--- config.mk ---
export PLATFORM = asap7
export DESIGN_NAME = fetch_sequencer
export DESIGN_NICKNAME = d
export VERILOG_FILES = /design/src/rtl/fetch_sequencer.sv
export SDC_FILE = /design/constraint.sdc
export NUM_CORES = 1
export LEC_CHECK = 0
export ABC_AREA = 1
export BUFFER_PORTS_ARGS = -buffer_cell BUFx2_ASAP7_75t_R
export CORE_MARGIN = 3
export CORE_UTILIZATION = 40
export CORNER = BC
export DETAILED_ROUTE_END_ITERATION = 8
export REMOVE_ABC_BUFFERS = 1
export SETUP_SLACK_MARGIN = 50.0
export SYNTH_ARGS = -nofsm -noshare
export SYNTH_HDL_FRONTEND = slang
export SYNTH_SLANG_ARGS = --single-unit
--- constraint.sdc ---
# times in ps, capacitances in fF
create_clock -name clk -period 660 [get_ports clk]
set_input_delay 33 -clock clk [delete_from_list [all_inputs] [get_ports clk]]
set_output_delay 33 -clock clk [all_outputs]
set_load 2 [all_outputs]
--- src/rtl/fetch_sequencer.sv ---
// fetch_sequencer: sequences a 1-cycle-latency instruction memory into pc/pc+4 pairs for dual-issue decode.
// Define FETCH_SEQ_PERF_EN to add saturating perf_pairs/perf_redirects/perf_stall_cycles counters.
module fetch_sequencer #(
    parameter int unsigned IMEM_DEPTH = 256,
    parameter logic [31:0] RESET_PC   = 32'h0000_0000
) (
    input  logic                          clk,
    input  logic                          reset,
    input  logic                          stall,
    input  logic                          flush,
    input  logic                          branch_taken,
    input  logic [31:0]                   branch_target,
    output logic                          imem_rd_en,
    output logic [$clog2(IMEM_DEPTH)-1:0] imem_addr,
    input  logic [31:0]                   imem_rdata,
    output logic                          pair_valid,
    output logic [31:0]                   instr1,
    output logic [31:0]                   instr2,
    output logic [31:0]                   pc1,
    output logic [31:0]                   pc2
`ifdef FETCH_SEQ_PERF_EN
    ,
    output logic [31:0]                   perf_pairs,
    output logic [31:0]                   perf_redirects,
    output logic [31:0]                   perf_stall_cycles
`endif
);

    localparam int unsigned AW = $clog2(IMEM_DEPTH);

    typedef enum logic [1:0] {
        FETCH0 = 2'd0,
        FETCH1 = 2'd1,
        WAIT1  = 2'd2,
        VALID  = 2'd3
    } state_t;

    state_t         state_r;
    state_t         state_next_s;
    logic [31:0]    pc_r;
    logic [31:0]    pc2_r;
    logic [31:0]    pc_next_s;
    logic [31:0]    pc_plus4_s;
    logic [31:0]    addr_sel_s;
    logic           run_r;
    logic           redirect_s;
    logic           capture1_s;
    logic           capture2_s;
    logic [31:0]    instr1_r;
    logic [31:0]    instr2_r;
    logic           rd_en_r;
    logic [AW-1:0]  addr_r;
    logic           valid_r;

    // Redirect priority, then the normal fill/accept sequence.
    // run_r holds the FSM in FETCH0 for the release edge so the first read follows reset release.
    always_comb begin
        state_next_s = state_r;
        pc_next_s    = pc_r;
        redirect_s   = branch_taken | flush;
        if (branch_taken) begin
            pc_next_s    = branch_target & 32'hFFFF_FFFC;
            state_next_s = FETCH0;
        end else if (flush) begin
            state_next_s = FETCH0;
        end else begin
            case (state_r)
                FETCH0: begin
                    if (run_r) begin
                        state_next_s = FETCH1;
                    end else begin
                        state_next_s = FETCH0;
                    end
                end
                FETCH1: state_next_s = WAIT1;
                WAIT1:  state_next_s = VALID;
                VALID: begin
                    if (!stall) begin
                        pc_next_s    = pc_r + 32'd8;
                        state_next_s = FETCH0;
                    end else begin
                        state_next_s = VALID;
                    end
                end
                default: state_next_s = FETCH0;
            endcase
        end
        pc_plus4_s = pc_next_s + 32'd4;
        addr_sel_s = (state_next_s == FETCH1) ? pc_plus4_s : pc_next_s;
        capture1_s = (state_r == FETCH1) && !redirect_s;
        capture2_s = (state_r == WAIT1) && !redirect_s;
    end

    // State, program counter, captured pair and registered Moore outputs.
    always_ff @(posedge clk) begin
        if (!reset) begin
            state_r  <= FETCH0;
            pc_r     <= RESET_PC;
            pc2_r    <= RESET_PC + 32'd4;
            run_r    <= 1'b0;
            instr1_r <= 32'h0000_0000;
            instr2_r <= 32'h0000_0000;
            rd_en_r  <= 1'b0;
            addr_r   <= {AW{1'b0}};
            valid_r  <= 1'b0;
        end else begin
            state_r  <= state_next_s;
            pc_r     <= pc_next_s;
            pc2_r    <= pc_plus4_s;
            run_r    <= 1'b1;
            rd_en_r  <= (state_next_s == FETCH0) || (state_next_s == FETCH1);
            addr_r   <= AW'(addr_sel_s >> 5'd2);
            valid_r  <= (state_next_s == VALID);
            if (capture1_s) begin
                instr1_r <= imem_rdata;
            end
            if (capture2_s) begin
                instr2_r <= imem_rdata;
            end
        end
    end

    assign imem_rd_en = rd_en_r;
    assign imem_addr  = addr_r;
    assign pair_valid = valid_r;
    assign instr1     = instr1_r;
    assign instr2     = instr2_r;
    assign pc1        = pc_r;
    assign pc2        = pc2_r;

`ifdef FETCH_SEQ_PERF_EN
    logic [31:0] perf_pairs_r;
    logic [31:0] perf_redirects_r;
    logic [31:0] perf_stall_cycles_r;

    function automatic logic [31:0] sat_inc(input logic [31:0] value);
        if (value == 32'hFFFF_FFFF) begin
            sat_inc = value;
        end else begin
            sat_inc = value + 32'd1;
        end
    endfunction

    // Saturating event counters; a pair shown during a redirect is neither accepted nor stalled.
    always_ff @(posedge clk) begin
        if (!reset) begin
            perf_pairs_r        <= 32'h0000_0000;
            perf_redirects_r    <= 32'h0000_0000;
            perf_stall_cycles_r <= 32'h0000_0000;
        end else begin
            if (redirect_s) begin
                perf_redirects_r <= sat_inc(perf_redirects_r);
            end
            if ((state_r == VALID) && !redirect_s && !stall) begin
                perf_pairs_r <= sat_inc(perf_pairs_r);
            end
            if ((state_r == VALID) && !redirect_s && stall) begin
                perf_stall_cycles_r <= sat_inc(perf_stall_cycles_r);
            end
        end
    end

    assign perf_pairs        = perf_pairs_r;
    assign perf_redirects    = perf_redirects_r;
    assign perf_stall_cycles = perf_stall_cycles_r;
`endif

endmodule

### After elaboration in Yosys (flattened, before gate mapping)

Cells that the tools add are included.
W data, S select, Z words.

* flip-flop bits (word level): 141

* equality and inequality tests: 5
* $add $sub $neg: 2
* multiplexer cells: 11
* bitwise logic cells: 1
* reduce and logical (&&, ||, !) cells: 6

Operator list (number)
* $mux W32: 4
* $add A32 B3 Y32 const B: 1
* $add A32 B4 Y32 const B: 1
* $mux W10: 1
* $pmux W2 S4: 1
* $eq A2 B2 Y1 const B: 3
* $mux W2: 3
* $eq A2 B1 Y1 const B: 2
* $logic_not A2 Y1: 2
* $logic_and A1 B1 Y1: 2
* $mux W1: 2
* $logic_not A1 Y1: 1
* $logic_or A1 B1 Y1: 1
* $or A1 B1 Y1: 1

### Longest topological paths before layout

Gate-level depths: netlist of the first run.

* depth in word-level cells: 7
* mapped depth: 15
* gate-level depth less buffers: 14

### Worst setup path after synthesis of the first run

No wires, ideal clock.

* path type: flip-flop to flip-flop
* start point: reg state_r[1]
* end point: reg pc2_r[30], in the netlist pc2[30]
* cell stages (with the launch flop): 15
* setup slack: 372.4 ps
* arrival: 273.7 ps
* path buffers: 0
* data required time: 646.1 ps
* path through: DFFHQNx1 NOR2x1 NAND2x2 INVx8 NAND3x2 NOR2x2 NAND2x1 NAND2x1 AOI21x1 NOR2x2 NAND2x2 INVx3 NAND2x1 OAI21x1 AOI21x1

* cells in the longest elaborated chain, start to end: 5

RTL lines
* start: declaration: line 38 `state_t state_r;`
* start signal: assignment: line 107 `state_r <= state_next_s;`
* $eq A2 B2 Y1: line 67 `case (state_r)`
* $mux W32: line 67
* $mux W32: line 64 `end else if (flush) begin`
* $mux W32: line 61 `if (branch_taken) begin`
* $add A32 B3 Y32: line 88 `pc_plus4_s = pc_next_s + 32'd4;`
* end signal: assignment: line 99 `pc2_r <= RESET_PC + 32'd4;`
* end signal: assignment: line 109 `pc2_r <= pc_plus4_s;`
* end: declaration: line 41 `logic [31:0] pc2_r;`

No other way between the ends.
A chain may end at the register's enable or synchronous reset.

### Worst setup path after layout of the first run

* start point: in branch_taken
* end point: reg instr2_r[17], in the netlist instr2[17]

* cells in the longest elaborated chain, start to end: 3

RTL lines
* start: declaration: line 11 `input logic branch_taken,`
* $or A1 B1 Y1: line 60 `redirect_s = branch_taken | flush;`
* $logic_not A1 Y1: line 91 `capture2_s = (state_r == WAIT1) && !redirect_s;`
* $logic_and A1 B1 Y1: line 91
* end signal: assignment: line 118 `instr2_r <= imem_rdata;`
* end: declaration: line 50 `logic [31:0] instr2_r;`

No other way between the ends.

==> results of run 1 <==
registers in the layout, summed over array words and instances (netlist names):
name,count
state_r,2
instr2,32
imem_rd_en,1
pair_valid,1
pc2,30
instr1,32
imem_addr,8
run_r,1
pc1,30
power breakdown:
part           internal, µW  switching, µW
combinational          51.9           66.8
sequential              325           7.85
clock                   184            152
total                   561            227
cells by family (layout without fill, tap and decap cells):
kind of cell              Yosys count  count (layout)
xor gates and xnor gates           12              12
other                               1               4
buffers and inverters             245             524
and+or+nand+nor                   337             337
DFF                               137             137
AOI/OAI and AO/OA                 221             221
routing by layer:
metal | part of all wire | wire (µm) | GRT usage | vias to the layer above
M2 | 0.38 | 1130 | 0.138 | 4401
M1 | - | - | - | 3460
M4 | 0.16 | 468 | 0.0569 | 117
M5 | 0.056 | 169 | 0.0283 | 2
M3 | 0.41 | 1220 | 0.116 | 435
M7 | 0 | 0 | 0 | -
M6 | 0 | 0 | 0 | 0
worst max path at each step:
stage,slack (ps),to,cells past startpoint,start
2_1_floorplan,304,instr2[0],3,branch_taken
3_3_place_gp,239,pc2[19],12,branch_taken
3_5_place_dp,239,pc2[19],12,branch_taken
4_1_cts,305,pc2[24],13,branch_taken
5_1_grt,279,pc2[21],11,branch_taken
6_report,288,instr2[17],5,branch_taken
cells in the mapped netlist (12+ instances only):
master / number
AND2x2: 40
AND3x1: 12
AO21x1: 14
AOI21x1: 58
BUFx2: 38
DFFHQNx1: 137
INVx1: 194
NAND2x1: 114
NAND3x1: 24
NOR2x1: 104
NOR2x2: 17
OA211x2: 33
OA21x2: 68
OAI21x1: 47
final cells by class:
| class | count | area (µm²) |
|---|---|---|
| multi-input cells | 570 | 60.6 |
| clock buffers | 20 | 3.99 |
| tie cells | 4 | 0.175 |
| inverters | 202 | 9.07 |
| fillers | 1488 | 135 |
| repair buffers | 290 | 21.2 |
| flip-flops and latches | 137 | 39.9 |
| well taps | 122 | 3.56 |
| clock inverters | 12 | 1.92 |
cell usage in the layout (no fill, tap or decap), drive strengths merged, types with 3 or more instances in the layout:
cell type,count
NOR2,121
OA211,33
NAND2,123
DFFHQN,137
INV,211
XOR2,10
OR2,3
CKINVDC,3
BUF,310
AO21,15
NAND3,27
AND2,40
OAI21,47
NOR3,9
OA21,68
TIELO,4
AOI21,58
AND3,12
metrics by stage:
| step | setup WS, ps | cells | power (µW) |
|---|---|---|---|
| after floorplan | 304 | 913 | 415 |
| after global placement | 239 | 1239 | 452 |
| after detailed placement | 239 | 1239 | 452 |
| after CTS | 305 | 1345 | 793 |
| after global routing | 279 | 1357 | 810 |
| final | 288 | 1357 | 788 |
worst max-delay path, cell delays in order:
cell     delay, ps
BUFx2           48
INVx1          114
NAND3x2         73
BUFx3           50
OA211x2         38
==> impl_metrics.ini, run 1 <==
[routing]
routedWlPerCell_um = 2.21
vias_per_cell = 6.20
drc = 0
first_pass_iters = 4
drt_iter0_markers = 150
ant_nets = 0
vias = 8415
drt-total-wl_um = 3000

[logic_synthesis]
synthCells = 953
ys_warn_count = 1
synth-compound-area-share = 0.216
synth_adder_area_share = 0
synth_xor_area_frac = 0.0172
ys_seq_elements = 137
ys_async_sr_fraction = 0
synth_top_area_frac = 0.354
ys_top_cells_by_area = DFFHQNx1 35%, NAND2x1 8.8%, NOR2x1 8.1%, INVx1 7.5%, OA21x2 6.1%
avgSynthCellArea_um2 = 0.118
synth-simple-area-share = 0.303
yosysTopAreaCell = DFFHQNx1
ys_types = 31
ys_seq_area_frac = 0.354
synth_comb_area_leader = simple AND/OR/NAND/NOR gates
synth_flop_cell = DFFHQNx1
netlist_area_um2 = 113

[global_routing]
grt_usage = 0.0682
grt_first_pass_wirelength_um = 4460
grt_pass1_vias = 7915
grt_start_max_net_pins = 86
overflow = 0

[layout]
syn_to_final_growth_pct = 24.4
final_nets = 1291
design_area_um2 = 140
final_core_util = 0.510
layout-drive-gt1-share = 0.419
n_antenna_cell = 0

[sta]
finalHoldViolations = 0
rsz0062_at_grt = false
clock_skew_ps = 3.44
finalSetupTns_ps = 0
min_period_ps = 372
tightest_slew_ps = 241
fin_crit_sh = 0.564
slew_headroom = 0.247
setup_viol = 0
whs_ps = 3.27
finalMaxSlewViolations = 0
clock.fmax_mhz = 2690

[placed_design]
gp_congestion = 0.533
portBuffers = 200
post-dp-hpwl_um = 2340
placedInstanceArea_um2 = 128

[cts]
h-tree-depth = 4
cts_buffer_depth = 2
clock-root-buffer = BUFx4
cts_tree = done
clock_latency_ps = 63
ctsResizeCount = 0
clock_sinks = 137
path_clk_slew_ps = 14
cts_setup_buffers = 0
cts_hold_buffers = 74
cts_buffers = 17

[setup_path]
endpoint_kind = register
reg2reg_to = pc2[23]
regToRegStartpoint = state_r[1]
required_ps = 710
crit_arrival_ps = 422
crit_type = in -> reg
start_kind = input pin
rr_worst_depth = 13
reg2reg_slack_ps = 324
path_max_fanout = 54

[floorplan]
die_height_um = 22.8
num_io_pins = 207
die_w_um = 22.8
start_util = 0.410
dieArea_um2 = 520
core-area_um2 = 276
row_count = 61

[power_and_ir_drop]
leakagePower_uw = 0.0854
p_per_area_mw_per_mm2 = 5610
peakVddDrop_v = 0.00236

[hold_path]
hold_depth = 4
hold_class = in -> reg
hold_start = branch_target[30]
holdPathEnd = pc1[30]

[job]
max_cap_viol_count = 0

[run_status]
outcome = finished clean
(Power assumes the default switching activity.)
==> run 2: changes to the inputs <==
Settings changed: PLACE_DENSITY set to 0.66.
Clock period 660 ps to 329 ps, I/O delays scaled along.
==> impl_metrics.ini, run 2 (same netlist as run 1, synthesis figures left out) <==
[run_status]
outcome = finished clean

[floorplan]
start_util = 0.410
num_io_pins = 207
core-area_um2 = 276
row_count = 61
die_w_um = 22.8
die_height_um = 22.8
dieArea_um2 = 520

[sta]
min_period_ps = 279
setup_viol = 0
fin_crit_sh = 0.847
finalHoldViolations = 0
slew_headroom = 0.557
finalSetupTns_ps = 0
tightest_slew_ps = 142
clock.fmax_mhz = 3590
clock_skew_ps = 5.68
setup_ws_ps = 50.3
rsz0062_at_grt = true
finalMaxSlewViolations = 0

[layout]
final_core_util = 0.570
layout_commonest_cell = BUFx2
design_area_um2 = 157
regArea_um2 = 40.1
final_cell_mix = 379 x BUFx2, 189 x INVx1, 129 x DFFHQNx1
n_antenna_cell = 0
instances_no_fill = 1533
syn_to_final_growth_pct = 39.1
fillCellCount = 1390
final_nets = 1467
multi_input_area_um2 = 62.1
layout-drive-gt1-share = 0.513

[cts]
cts_buffer_depth = 2
cts_buffers = 17
clock_sinks = 137
cts_tree = done
clock-root-buffer = BUFx4
clock_latency_ps = 65
h-tree-depth = 4
path_clk_slew_ps = 14

[setup_path]
crit_chain = BUFx4f > BUFx3 > NOR3x2 > NOR2x1 > INVx1 > AOI21x1 > NOR3x1 > NAND2x2 > NOR2x2 > NAND2x1 > OR2x2 > OAI21x1 > NOR2x2
cp.buffers_inverters = 3
required_ps = 382
crit_path_frequent_cell = NOR2x2
endpoint_kind = register
start_kind = register
crit_family = simple AND/OR/NAND/NOR gates
slowest_delay_ps = 50
path_max_fanout = 4
crit_arrival_ps = 332
slowest_stage = DFFHQNx2
crit_type = reg -> reg

[routing]
routedWlPerCell_um = 2.10
vias = 9440
vias_per_cell = 6.16
drt_iter0_markers = 130
drt-total-wl_um = 3220
drc = 0
first_pass_iters = 4
ant_nets = 0

[global_routing]
grt_usage = 0.0730
overflow = 0
grt_pass1_vias = 8787
grt_first_pass_wirelength_um = 4820
grt_start_max_net_pins = 60

[placed_design]
gp_congestion = 0.545
place_ws_ps = 20.6
placedInstanceArea_um2 = 130
post-dp-hpwl_um = 2370
place_inst = 1252
portBuffers = 200

[power_and_ir_drop]
peakVddDrop_v = 0.00440
p_per_area_mw_per_mm2 = 10400
leakagePower_uw = 0.102

[hold_path]
hold_class = in -> reg

[job]
max_cap_viol_count = 0
[run 2: changes by cell type in the layout (fill, tap and decap cells not counted), moves of 8 or more]
cell	change
BUFx2	+92
DFFHQNx1	-8
DFFHQNx2	+8
BUFx3	+75
[run 2: layout make-up]
type | count | area share
tie | 4 | 0.00111
inverter | 202 | 0.0581
multi-input combinational | 570 | 0.395
sequential | 137 | 0.255
clock buffer | 19 | 0.0237
timing repair buffer | 466 | 0.227
tap | 122 | 0.0227
clock inverter | 13 | 0.0166
[run 2: worst reg2reg max path, delay by kind of cell (launching register included)]
family	cells	stage delay, ps
AO/OA/AOI/OAI	2	28
buffers and inverters	3	48
flip-flops	1	50
AND/OR/NAND/NOR	8	142
[run 2: layer usage]
layer,routed length [µm],vias to the layer above,global-route usage,part of all wire
M2,1110,4944,0.141,0.34
M6,4,0,0,0.0012
M3,1450,566,0.137,0.45
M4,505,123,0.0573,0.16
M7,0,-,0,0
M1,-,3803,-,-
M5,148,4,0.0241,0.046
[run 2: worst paths after layout]
kind | start | endpoint | slack (ps) | cells after the start
setup reg to reg | pc1[3] | pc2[19] | 50 | 13
hold reg to reg | run_r | state_r[0] | 56 | 4
hold / removal | branch_target[26] | pc2[26] | 3 | 6
setup / recovery | pc1[3] | pc2[19] | 50 | 13
[run 2: where the power goes]
part / total, µW / switching (µW) / internal [µW]
Sequential: 666 / 13.7 / 653
Clock: 678 / 326 / 353
Combinational: 281 / 149 / 131
[run 2: what timing repair did]
item / in CTS / in global routing
hold buffers: 176 / 3
pin swaps: 23 / 45
endpoints found under the hold margin: 119 / 3
setup buffers: 31 / 39
resized for setup: 13 / 18
endpoints found under the setup margin: 17 / 16
[run 2: per-stage QoR]
step / power (µW) / hold WS (ps)
2_1_floorplan: 833 / 7.25
3_3_place_gp: 907 / 34.7
3_5_place_dp: 907 / 34.7
4_1_cts: 1620 / 1.08
5_1_grt: 1670 / 0.707
6_report: 1630 / 3.14
==> run 3: changes to the inputs <==
Clock period 329 ps to 230 ps, I/O delays scaled along.
==> impl_metrics.ini, run 3 (same netlist as run 1, synthesis figures left out) <==
[setup_path]
crit_chain = NOR2x2 > NAND2x2 > BUFx6f > NOR2x2 > NOR2x2 > OAI21x1 > NAND2x1 > NOR3x1 > BUFx3 > NAND2x1 > NOR2x1 > NAND3x1 > BUFx3 > OAI21x1 > AOI21x1
reg2reg_slack_ps = -40
endpoint_kind = register
crit_path_frequent_cell = NOR2x2
crit_type = reg -> reg
required_ps = 280
start_kind = register
slowest_stage = DFFHQNx1
crit_path_start = state_r[0]
crit_family = simple AND/OR/NAND/NOR gates
cp.depth = 15
critPathCapture = pc2[25]
slowest_delay_ps = 47
crit_arrival_ps = 320
rr_worst_depth = 15
reg2reg_to = pc2[25]
regToRegStartpoint = state_r[0]
path_max_fanout = 5
cp.buffers_inverters = 3

[global_routing]
grt_start_max_net_pins = 85
grt_pass1_vias = 9482
grt_usage = 0.0764
overflow = 0
grt_first_pass_wirelength_um = 5090

[layout]
n_antenna_cell = 0
layout-drive-gt1-share = 0.556
multi_input_area_um2 = 63.3
final_core_util = 0.619
syn_to_final_growth_pct = 51.1
layout_commonest_cell = BUFx2
regArea_um2 = 40.0
final_cell_mix = 365 x BUFx2, 188 x INVx1, 171 x BUFx3
fillCellCount = 1382
final_nets = 1579

[power_and_ir_drop]
peakVddDrop_v = 0.00614
p_per_area_mw_per_mm2 = 14600
leakagePower_uw = 0.118

[floorplan]
start_util = 0.410
row_count = 61
dieArea_um2 = 520
core-area_um2 = 276
num_io_pins = 207
die_w_um = 22.8
die_height_um = 22.8

[sta]
finalHoldViolations = 0
setup_viol = 30
clock_skew_ps = 3.98
finalMaxSlewViolations = 0
clock.fmax_mhz = 3710
rsz0062_at_grt = true
fin_crit_sh = 1.17
min_period_ps = 270
setup_ws_ps = -39.8
slew_headroom = 0.632
finalSetupTns_ps = -790
tightest_slew_ps = 118

[cts]
clock_sinks = 137
cts_buffers = 17
cts_buffer_depth = 2
h-tree-depth = 4
clock-root-buffer = BUFx4
path_clk_slew_ps = 12
cts_tree = done
clock_latency_ps = 63

[run_status]
outcome = complete, but fails checks
failed_checks = negative setup slack

[routing]
ant_nets = 0
routedWlPerCell_um = 2.03
drt-total-wl_um = 3340
drc = 0
dr_wl_m3_um = 1530
drt_iter0_markers = 115
vias = 9810
vias_per_cell = 5.96
first_pass_iters = 4
wl_m2_um = 1200
routed-wl-m4_um = 478

[placed_design]
post-dp-hpwl_um = 2560
gp_congestion = 0.556
portBuffers = 200

[hold_path]
hold_class = in -> reg

[job]
max_cap_viol_count = 0
run 3: through the flow:
| stage | setup slack (ps) | instances | hold slack, ps | area, µm² | total power [µW] |
|---|---|---|---|---|---|
| CTS | -35.8 | 1624 | 0.100 | 167 | 2490 |
| global placement | -38.7 | 1402 | 29.7 | 143 | 1360 |
| global route | -50.2 | 1645 | 0.759 | 171 | 2560 |
| floorplan | -105 | 913 | 2.30 | 110 | 1190 |
| finish | -39.8 | 1645 | 2.74 | 171 | 2500 |
| detailed placement | -42.6 | 1402 | 29.9 | 143 | 1360 |
run 3: worst register-to-register path, stage by stage, from the launching register on:
cell      delay (ps)
DFFHQNx1          47
NOR2x2            13
NAND2x2           13
BUFx6f            18
NOR2x2            15
NOR2x2            12
OAI21x1           10
NAND2x1           14
NOR3x1            18
BUFx3             20
NAND2x1            9
NOR2x1            16
NAND3x1           18
BUFx3             18
OAI21x1            8
AOI21x1            8
run 3: timing repair:
action	4_1_cts	5_1_grt
resized for setup	51	45
pin swaps	43	44
hold buffers	169	0
hold endpoints to repair	110	0
setup buffers	21	21
setup endpoints to repair	87	93
run 3: how the worst min path moves through the flow:
stage,start,to,slack [ps],cells past startpoint
floorplan,reset,run_r,2,0
global placement,imem_rdata[3],instr1[3],30,2
detailed placement,imem_rdata[5],instr1[5],30,2
CTS,branch_target[6],pc1[6],0.1,6
global route,branch_target[6],pc1[6],0.8,6
finish,branch_target[6],pc1[6],3,6
run 3: area by class of cell:
type | count | share of cell area
Multi-Input combinational cell | 570 | 0.371
Timing Repair Buffer | 578 | 0.281
Sequential cell | 137 | 0.234
Inverter | 202 | 0.0538
Clock buffer | 21 | 0.0279
Tap cell | 122 | 0.0209
Clock inverter | 11 | 0.0104
Tie cell | 4 | 0.00103
run 3: layer usage:
| metal | vias to the layer above | track usage | share of wire |
|---|---|---|---|
| M5 | 0 | 0.0230 | 0.041 |
| M7 | - | 0 | 0 |
| M6 | 0 | 0 | 0 |
| M4 | 113 | 0.0535 | 0.14 |
| M1 | 4028 | - | - |
| M3 | 520 | 0.147 | 0.46 |
| M2 | 5149 | 0.151 | 0.36 |
run 3: where the power goes:
group	internal (µW)	switching, µW	leakage, µW
Clock	628	439	0.00554
Combinational	247	235	0.0905
Sequential	933	16.4	0.0224
